## src/rtl/bht_pkg.sv

```systemverilog
// Shared constants, entry layout and FSM encoding for the BHT write side.
// Optional build macro: BHT_STATS_EN (update/mispredict counters).
package bht_pkg;

    localparam int SETS  = 16;
    localparam int WAYS  = 4;
    localparam int TAG_W = 6;
    localparam int TGT_W = 10;
    localparam int ENT_W = 19;

    localparam int E_VALID  = 18;
    localparam int E_TAG_HI = 17;
    localparam int E_TAG_LO = 12;
    localparam int E_TGT_HI = 11;
    localparam int E_TGT_LO = 2;
    localparam int E_CTR_HI = 1;
    localparam int E_CTR_LO = 0;

    localparam logic [1:0] CTR_INIT_JUMP = 2'b11;
    localparam logic [1:0] CTR_INIT_BR   = 2'b10;

    typedef enum logic {
        S_CLEAR = 1'b0,
        S_RUN   = 1'b1
    } state_t;

    function automatic logic [ENT_W-1:0] mk_entry(
        input logic [TAG_W-1:0] tag,
        input logic [TGT_W-1:0] tgt,
        input logic [1:0]       ctr
    );
        return {1'b1, tag, tgt, ctr};
    endfunction

endpackage

```

## src/rtl/bht_sat_ctr.sv

```systemverilog
// 2-bit saturating counter step, shared with the predictor-side logic.
// Optional build macro: none.
module bht_sat_ctr (
    input  logic [1:0] i_ctr,
    input  logic       i_taken,
    output logic [1:0] o_ctr
);

    always_comb begin
        o_ctr = i_ctr;
        if (i_taken && (i_ctr != 2'b11))
            o_ctr = i_ctr + 2'd1;
        else if (!i_taken && (i_ctr != 2'b00))
            o_ctr = i_ctr - 2'd1;
    end

endmodule

```

## src/rtl/bht_update_ctrl.sv

```systemverilog
// BHT write-port controller: clear sweep, update/alloc arbitration, FIFO replacement.
// Optional build macro: BHT_STATS_EN adds stat_upd / stat_mispred outputs.
module bht_update_ctrl
    import bht_pkg::*;
(
    input  logic             CLK,
    input  logic             rst,
    input  logic             inv_req,
    input  logic             alloc_req,
    input  logic [9:0]       alloc_pc,
    input  logic [9:0]       alloc_target,
    input  logic             alloc_is_jump,
    input  logic             upd_req,
    input  logic [5:0]       upd_idx,
    input  logic [ENT_W-1:0] upd_entry,
    input  logic             upd_taken,
    output logic             wr_en,
    output logic [5:0]       wr_addr,
    output logic [ENT_W-1:0] wr_data,
    output logic             ready,
`ifdef BHT_STATS_EN
    output logic [15:0]      stat_upd,
    output logic [15:0]      stat_mispred,
`endif
    output logic             alloc_drop
);

    state_t           r_state;
    logic [6:0]       r_clr_idx;
    logic [1:0]       r_fifo_ptr [SETS];
    logic             r_pend_v;
    logic [9:0]       r_pend_pc;
    logic [9:0]       r_pend_tgt;
    logic             r_pend_jump;

    logic [1:0]       w_upd_ctr;
    logic [ENT_W-1:0] w_upd_data;
    logic [9:0]       w_al_pc;
    logic [9:0]       w_al_tgt;
    logic             w_al_jump;
    logic [3:0]       w_al_set;
    logic [1:0]       w_al_way;
    logic [ENT_W-1:0] w_al_data;
    logic             w_merge;

    bht_sat_ctr u_sat_ctr (
        .i_ctr   (upd_entry[E_CTR_HI:E_CTR_LO]),
        .i_taken (upd_taken),
        .o_ctr   (w_upd_ctr)
    );

    assign w_upd_data = {upd_entry[E_VALID:E_TGT_LO], w_upd_ctr};

    // A waiting allocation always goes ahead of a fresh one.
    assign w_al_pc   = r_pend_v ? r_pend_pc   : alloc_pc;
    assign w_al_tgt  = r_pend_v ? r_pend_tgt  : alloc_target;
    assign w_al_jump = r_pend_v ? r_pend_jump : alloc_is_jump;
    assign w_al_set  = w_al_pc[3:0];
    assign w_al_way  = r_fifo_ptr[w_al_set];
    assign w_al_data = mk_entry(w_al_pc[9:4], w_al_tgt,
                                w_al_jump ? CTR_INIT_JUMP : CTR_INIT_BR);
    assign w_merge   = r_pend_v && (alloc_pc == r_pend_pc);

    always_ff @(posedge CLK or posedge rst) begin
        if (rst) begin
            r_state     <= S_CLEAR;
            r_clr_idx   <= '0;
            r_pend_v    <= 1'b0;
            r_pend_pc   <= '0;
            r_pend_tgt  <= '0;
            r_pend_jump <= 1'b0;
            for (int s = 0; s < SETS; s++) r_fifo_ptr[s] <= '0;
            wr_en       <= 1'b0;
            wr_addr     <= '0;
            wr_data     <= '0;
            ready       <= 1'b0;
            alloc_drop  <= 1'b0;
`ifdef BHT_STATS_EN
            stat_upd     <= '0;
            stat_mispred <= '0;
`endif
        end else begin
            wr_en      <= 1'b0;
            alloc_drop <= 1'b0;
            unique case (r_state)
                S_CLEAR: begin
                    if (inv_req) begin
                        r_clr_idx <= '0;
`ifdef BHT_STATS_EN
                        stat_upd     <= '0;
                        stat_mispred <= '0;
`endif
                    end else if (r_clr_idx[6]) begin
                        ready   <= 1'b1;
                        r_state <= S_RUN;
                    end else begin
                        wr_en     <= 1'b1;
                        wr_addr   <= r_clr_idx[5:0];
                        wr_data   <= '0;
                        r_clr_idx <= r_clr_idx + 7'd1;
                    end
                end
                S_RUN: begin
                    if (inv_req) begin
                        r_state   <= S_CLEAR;
                        r_clr_idx <= '0;
                        r_pend_v  <= 1'b0;
                        ready     <= 1'b0;
                        for (int s = 0; s < SETS; s++) r_fifo_ptr[s] <= '0;
`ifdef BHT_STATS_EN
                        stat_upd     <= '0;
                        stat_mispred <= '0;
`endif
                    end else if (upd_req) begin
                        wr_en   <= 1'b1;
                        wr_addr <= upd_idx;
                        wr_data <= w_upd_data;
`ifdef BHT_STATS_EN
                        if (stat_upd != 16'hFFFF)
                            stat_upd <= stat_upd + 16'd1;
                        if ((upd_entry[E_CTR_HI] != upd_taken) &&
                            (stat_mispred != 16'hFFFF))
                            stat_mispred <= stat_mispred + 16'd1;
`endif
                        if (alloc_req && !w_merge) begin
                            if (!r_pend_v) begin
                                r_pend_v    <= 1'b1;
                                r_pend_pc   <= alloc_pc;
                                r_pend_tgt  <= alloc_target;
                                r_pend_jump <= alloc_is_jump;
                            end else begin
                                alloc_drop <= 1'b1;
                            end
                        end
                    end else if (r_pend_v || alloc_req) begin
                        wr_en                <= 1'b1;
                        wr_addr              <= {w_al_set, w_al_way};
                        wr_data              <= w_al_data;
                        r_fifo_ptr[w_al_set] <= w_al_way + 2'd1;
                        r_pend_v             <= 1'b0;
                        // Draining the buffer frees it for a distinct fresh request.
                        if (r_pend_v && alloc_req && !w_merge) begin
                            r_pend_v    <= 1'b1;
                            r_pend_pc   <= alloc_pc;
                            r_pend_tgt  <= alloc_target;
                            r_pend_jump <= alloc_is_jump;
                        end
                    end
                end
            endcase
        end
    end

endmodule

```

## config.mk

```make
export PLATFORM = asap7
export DESIGN_NAME = bht_update_ctrl
export DESIGN_NICKNAME = d
export VERILOG_FILES = /design/src/rtl/bht_pkg.sv /design/src/rtl/bht_sat_ctr.sv /design/src/rtl/bht_update_ctrl.sv
export SDC_FILE = /design/constraint.sdc
export NUM_CORES = 1
export LEC_CHECK = 0
export ABC_AREA = 1
export ABC_CLOCK_PERIOD_IN_PS = 230
export BUFFER_PORTS_ARGS = -buffer_cell BUFx3_ASAP7_75t_R
export CORE_MARGIN = 3
export CORE_UTILIZATION = 40
export CORNER = BC
export CTS_BUF_LIST = BUFx2_ASAP7_75t_R
export DETAILED_ROUTE_END_ITERATION = 10
export REMOVE_ABC_BUFFERS = 1
export SLEW_MARGIN = 20
export SYNTH_ARGS = -nofsm -noshare
export SYNTH_HDL_FRONTEND = slang
export SYNTH_SLANG_ARGS = --single-unit
```

## constraint.sdc

```tcl
# times in ps, capacitances in fF
create_clock -name CLK -period 230 [get_ports CLK]
set_input_delay 46 -clock CLK [delete_from_list [all_inputs] [get_ports CLK]]
set_output_delay 46 -clock CLK [all_outputs]
set_load 2 [all_outputs]
```

==> results of run 1 <==
-- cell families after synthesis --
family,synth area share (%)
AO/OA/AOI/OAI,30.9
AND/OR/NAND/NOR,18.7
buffers and inverters,8.78
flip-flops,39.7
XOR/XNOR,1.86
other,0.0509
-- cells in the mapped netlist, types with 5 or more instances --
cell          n
INVx1        99
AO21x1       95
DFFASRHQNx1  90
OAI21x1      81
NAND2x1      66
AND2x2       42
NOR2x1       36
AO22x1       30
BUFx2        30
AND3x1       19
AOI21x1      16
OA21x2       11
XOR2x2        9
AO32x1        6
NOR2x2        5
-- metal layers --
layer / part of all wire (%) / wire length [um] / vias to the layer above / global-route usage (%)
M6: 0 / 0 / 0 / 0
M3: 45 / 926 / 331 / 10.7
M4: 12 / 238 / 67 / 3.06
M2: 39 / 796 / 3606 / 12.5
M1: - / - / 2487 / -
M7: 0 / 0 / - / 0
M5: 4.6 / 95 / 2 / 2.18
-- state kept, by name (all words and copies together) (netlist names) --
register	flops
r_pend_jump	1
ready	1
r_clr_idx	7
alloc_drop	1
r_state	1
wr_addr	6
wr_en	1
r_fifo_ptr	32
r_pend_tgt	10
r_pend_v	1
wr_data	19
r_pend_pc	10
-- power breakdown --
group	internal (mW)	switching, mW	leakage [nW]
Clock	0.0721	0.222	0.783
Sequential	0.406	0.0223	9.60
Combinational	0.171	0.211	46.3
-- final cells by class --
class                      count  area [um^2]  area share [%]
timing repair buffer         133         12.6            12.1
tap                          106         3.09            2.97
multi-input combinational    435         44.7            42.9
clock inverter                 7        0.554           0.531
sequential                    90         34.1            32.7
tie                           90         3.94            3.78
clock buffer                   9        0.656           0.629
inverter                     102         4.59            4.41
-- critical path: stages (launching register included) --
cell and delay [ps]:
DFFASRHQNx1 54, BUFx6f 21, NAND2x2 10, OAI21x1 15
BUFx6f 21, AOI21x1 14, OAI21x1 8, NAND2x1 14
NOR2x2 11, XNOR2x2 23, BUFx6f 17, OAI21x1 10
-- path summary, 6_finish.rpt --
| path | startpoint | endpoint | slack, ps | depth (start not counted) |
|---|---|---|---|---|
| setup / recovery | r_pend_v | r_fifo_ptr[5] | -9 | 11 |
| hold / removal | rst | wr_data[7] | 5 | 3 |
| setup reg to reg | r_pend_v | r_fifo_ptr[5] | -9 | 11 |
| hold reg to reg | wr_data[18] | wr_data[18] | 39 | 1 |
| max in group asynchronous | rst | r_fifo_ptr[25] | 179 | 3 |
| min in group CLK | upd_entry[18] | wr_data[18] | 15 | 4 |
-- timing repair --
item                                    in CTS  in global routing
pin swaps                                    1                  0
endpoints found under the setup margin      32                 44
hold endpoints to repair                     1                  0
hold buffers                                 1                  0
setup buffers                                4                  0
cloned                                       2                  1
gates resized for setup                     14                  8
-- per-stage QoR --
stage	util [%]	instances	worst slack [ps]	TNS [ps]
6_report	49.8	972	-9.06	-156
5_1_grt	49.8	972	-20.3	-486
4_1_cts	49.6	971	-9.00	-157
3_5_place_dp	48.6	948	-5.29	-112
3_3_place_gp	48.6	948	-4.41	-82.9
2_1_floorplan	-	717	-192	-11490
==> summary.md, run 1 <==
| Metric | Value |
|---|---|
| Placement row count | 53 |
| Outcome | finished, violations left |
| WL/cell | 2.12 um |
| Data arrival, critical path | 276 ps |
| Die Y-Extent | 20.7 um |
| Critical path launch point type | flip-flop |
| Post-synth top area share | 39.7% |
| Synth warn | 1 |
| Max Cap Violations | 0 |
| Max-slew violations | 0 |
| Placed inst area | 102 um^2 |
| Share of post-route cells with drive strength above 1 | 27.6% |
| Crit path max fanout | 10 |
| Pre-antenna DRT Iters | 4 |
| Max Clk Rate | 4180 MHz |
| Detailed-route wire length | 2.06 mm |
| GPL Wtd Cong | 0.563 |
| Post-Synthesis Cells | 665 |
| Post-layout min period | 239 ps |
| Dominant cell type by area after synthesis | DFFASRHQNx1 |
| Clock Latency Late Sink | 54 ps |
| DR vias | 6493 |
| Largest net degree at the start of global routing | 60 |
| Crit path kind | flip-flop to flip-flop |
| DR vias/cell | 6.68 |
| Part of the cycle the worst path needs | 104% |
| Critical Path End Type | flip-flop |
| Die width | 20.7 um |
| DRT iter0 DRCs | 136 |
| Most common cell after layout, fill and taps aside | BUFx3 |
| Post-synth ARST share | 100% |
| Mapped Area | 86.0 um^2 |
| Overall power | 1.10 mW |
| TritonCTS buffer count | 9 |
| Avg Synthesized Cell Area | 0.129 um^2 |
| First-pass GRT wire length | 3.24 mm |
| Synthesis-stage register bit count | 90 |
| RSZ-0062 raised after global routing | yes |
| Most frequent cells in the layout | 114 x BUFx3, 97 x INVx1, 94 x AO21x1 |
| Nets@finish | 913 |
| Area Overhead vs Synth | 21.2% |
| LEAKAGE | 56.7 nW |
| Hold crit path type | input port to asynchronous set/reset pin |
| Root buf cell | BUFx2 |
| Min Hold Slack | 4.91 ps |
| Rel. slew slack | 63.6% |
| Req. time, crit path | 267 ps |
| GR Util All Layers | 5.80% |
| Fillers | 1151 |
| DP HPWL | 1.59 mm |
| Vias in the first global route | 6138 |
| N_diodes | 0 |
| Reg clk slew, reported paths | 40 ps |
| Core area | 209 um^2 |
| Sequential-to-total area share from yosys stat | 39.7% |
| Top_reg_cell synth | DFFASRHQNx1 |
| Worst Skew | 6.43 ps |
| PwrDens | 10600 mW/mm^2 |
| Yosys cell types | 32 |
| Post-route ant nets | 0 |
| I/O pins | 80 |
| Maximum vdd drop | 3280 uV |
| Final setup viols | 28 |
| CTS Sinks | 90 |
| Worst-margin pin slew | 116 ps |
| Initial core utilization | 41.1% |
| Final hold vios | 0 |
| CTS tree | done |
| Fin worst setup slack | -9.06 ps |
| Fin area | 104 um^2 |
| # DRC | 0 |
| Main area contributors after synthesis | DFFASRHQNx1 40%, OAI21x1 11%, AO21x1 9.7% |
| H-tree depth | 3 |
| Failing checks | setup timing |
| Die Area | 427 um^2 |
| PortBufs | 79 |
| Clock Path Buffers | 2 |
| GRT overflow | 0 |
Power figures use the tool's default switching activity.
==> run 2, diff against run 1 <==
Settings changed: CAP_MARGIN set to 20, SYNTH_HIERARCHICAL set to 1, SYNTH_MINIMUM_KEEP_SIZE set to 0.
==> summary.md, run 2 <==
| Metric | Value |
|---|---|
| Vias in the first global route | 6186 (+0.78%) |
| Largest net degree at the start of global routing | 45 (-25%) |
| Pre-antenna DRT Iters | 4 (unchanged) |
| Share of post-route cells with drive strength above 1 | 27.4% (-0.18 points) |
| Data arrival, critical path | 281 ps (+5 ps) |
| Maximum vdd drop | 3420 uV (+4.3%) |
| Max Clk Rate | 4080 MHz (-2.4%) |
| Core area | 211 um^2 (+0.74%) |
| Post-route ant nets | 0 (unchanged) |
| Req. time, crit path | 266 ps (about the same) |
| Critical Path End Type | flip-flop |
| H-tree depth | 3 (unchanged) |
| Top flop regs | r_fifo_ptr (32), wr_data (19) |
| Dominant cell type by area after synthesis | DFFASRHQNx1 |
| DR vias | 6600 (+1.6%) |
| Top_reg_cell synth | DFFASRHQNx1 |
| GRT overflow | 0 (unchanged) |
| CTS Sinks | 90 (unchanged) |
| Failing checks | setup timing |
| Part of the cycle the worst path needs | 107% (+2.6 points) |
| DP HPWL | 1.61 mm (+1.2%) |
| Main area contributors after synthesis | DFFASRHQNx1 39%, OAI21x1 12%, AO21x1 9.6% |
| Nets@finish | 939 (+2.8%) |
| Post-place setup slack | -7.32 ps (-2.02 ps) |
| Slowest CP cell | DFFASRHQNx1 |
| CTS tree | done |
| HP Start | upd_idx[1] |
| PwrDens | 10300 mW/mm^2 (-2.4%) |
| LEAKAGE | 59.3 nW (+4.6%) |
| WL/cell | 2.10 um (-0.89%) |
| Fin cells | 996 (+2.5%) |
| Synth cell count leaders | 96 x AO21x1, 92 x INVx1, 90 x DFFASRHQNx1 |
| Yosys cell types | 29 (-9.4%) |
| Final hold vios | 0 (unchanged) |
| Detailed-route wire length | 2.09 mm (+1.6%) |
| DR vias/cell | 6.63 (-0.80%) |
| Die width | 20.8 um (+0.58%) |
| Dpl cells | 970 (+2.3%) |
| Die Y-Extent | 20.8 um (+0.58%) |
| Max Cap Violations | 0 (unchanged) |
| Synthesis-stage register bit count | 90 (unchanged) |
| Rel. slew slack | 69.1% (+5.5 points) |
| Synth warn | 33 (+32) |
| Crit path max fanout | 6 (-4) |
| Root buf cell | BUFx2 |
| Worst-margin pin slew | 98.7 ps (-17.6 ps) |
| Min Hold Slack | 13.2 ps (+8.31 ps) |
| Slowest cell delay on critical path | 52 ps (about the same) |
| Initial core utilization | 41.4% (+0.37 points) |
| Final setup viols | 29 (+3.6%) |
| Mapped Area | 87.4 um^2 (+1.6%) |
| GR Util All Layers | 5.79% (-0.0071 points) |
| Final Util | 50.8% (+1.0 points) |
| Outcome | finished, violations left |
| CP cell instances | BUFx6f, INVx8, AND2x4, AOI21x1, AND2x4, OAI21x1, NAND2x2, NOR2x2, XNOR2x2, BUFx6f, OAI21x1 |
| Clock Latency Late Sink | 51 ps (-4 ps) |
| Reg clk slew, reported paths | 32 ps (-8 ps) |
| Avg Synthesized Cell Area | 0.130 um^2 (+0.29%) |
| PortBufs | 79 (unchanged) |
| Die Area | 432 um^2 (+1.2%) |
| Most common cell after layout, fill and taps aside | BUFx3 |
| Post-synth ARST share | 100% (unchanged) |
| GPL Wtd Cong | 0.576 (+2.5%) |
| N_diodes | 0 (unchanged) |
| Most frequent cells in the layout | 125 x BUFx3, 96 x AO21x1, 91 x INVx1 |
| Critical path launch point type | flip-flop |
| Largest Register | r_fifo_ptr |
| Sequential-to-total area share from yosys stat | 39.0% (-0.64 points) |
| Placement row count | 53 (unchanged) |
| First-pass GRT wire length | 3.24 mm (-0.12%) |
| Post-synth top area share | 39.0% (-0.64 points) |
| Area Overhead vs Synth | 22.5% |
| Top-count cell post-synth | AO21x1 |
| Hold crit path type | input port to flip-flop |
| DRT iter0 DRCs | 100 (-26%) |
| Critical path buffers and inverters | 3 (unchanged) |
| Fin worst setup slack | -15.0 ps (-5.96 ps) |
| Clock Path Buffers | 2 (unchanged) |
| # DRC | 0 (unchanged) |
| Worst Skew | 4.47 ps (-1.96 ps) |
| Post-Synthesis Cells | 674 (+1.4%) |
| Max-slew violations | 0 (unchanged) |
| Reg-to-reg startpoint | r_pend_v |
| Family with the most delay on the worst path | simple AND/OR/NAND/NOR gates |
| TritonCTS buffer count | 9 (unchanged) |
| Max reg flops | 32 (unchanged) |
| Critical Path Start | r_pend_v |
| Fillers | 1150 (-0.087%) |
| I/O pins | 80 (unchanged) |
| Crit path kind | flip-flop to flip-flop |
| Post-layout min period | 245 ps (+5.96 ps) |
| RSZ-0062 raised after global routing | yes |
run 2: cells by family (layout without fill, tap and decap cells):
group | Yosys count | count (layout) | synth area share, %
buf+inv | 133 | 260 | 8.62
flops | 90 | 90 | 39.0
other cells | 1 | 90 | 0.0500
compound gates | 246 | 246 | 30.1
simple gates | 194 | 194 | 20.4
xor+xnor | 10 | 10 | 1.83
run 2: worst paths after layout:
kind                                 endpoint  slack, ps  depth (start not counted)
max in group asynchronous            r_pend_v        129                          4
min in group asynchronous          wr_data[6]         14                          3
worst min register to register    wr_data[18]         38                          1
worst max register to register  r_fifo_ptr[7]        -15                         11
worst max-delay path            r_fifo_ptr[7]        -15                         11
worst min-delay path               wr_addr[1]         13                          4
run 2: stage by stage:
stage                     area (um^2)  power, mW  setup TNS (ps)
after global routing              107       1.15            -531
after detailed placement          104      0.832            -114
after floorplan                  88.1      0.706          -12048
final                             107       1.11            -306
after global placement            104      0.829           -72.5
after CTS                         106       1.10            -177
run 2: layer usage:
layer  global-route usage, %  share of wire [%]  wire [um]  up-vias
M6                         0                  0          0        0
M5                      2.40                5.6        116        6
M7                         0                  0          0        -
M4                      1.86                8.1        169       87
M1                         -                  -          -     2553
M2                      12.9                 39        818     3643
M3                      11.2                 47        984      311
run 2: area by class of cell:
| cell class | instances | area [um^2] | area share, % |
|---|---|---|---|
| Multi-Input combinational cell | 450 | 46.1 | 43.0 |
| Sequential cell | 90 | 34.1 | 31.8 |
| Timing Repair Buffer | 151 | 14.6 | 13.6 |
| Inverter | 95 | 4.33 | 4.04 |
| Tie cell | 90 | 3.94 | 3.67 |
| Tap cell | 106 | 3.09 | 2.89 |
| Clock buffer | 10 | 0.729 | 0.681 |
| Clock inverter | 4 | 0.262 | 0.245 |
run 2: timing repair:
item	CTS	global route
pin swaps	1	1
cloned	0	2
hold endpoints to repair	0	5
setup buffers	3	5
resized for setup	9	7
hold buffers	0	2
setup endpoints to repair	30	32
run 2: tightest hold or removal path: stages:
cell and delay [ps]:
BUFx3 10, OAI21x1 7, AO21x1 10, NAND2x1 5
run 2: power breakdown:
part           total (mW)  leakage [nW]  internal [mW]  switching, mW
sequential          0.426          9.57          0.403         0.0225
combinational       0.416          49.1          0.191          0.225
clock               0.265         0.598         0.0655          0.200
total                1.11          59.3          0.660          0.448
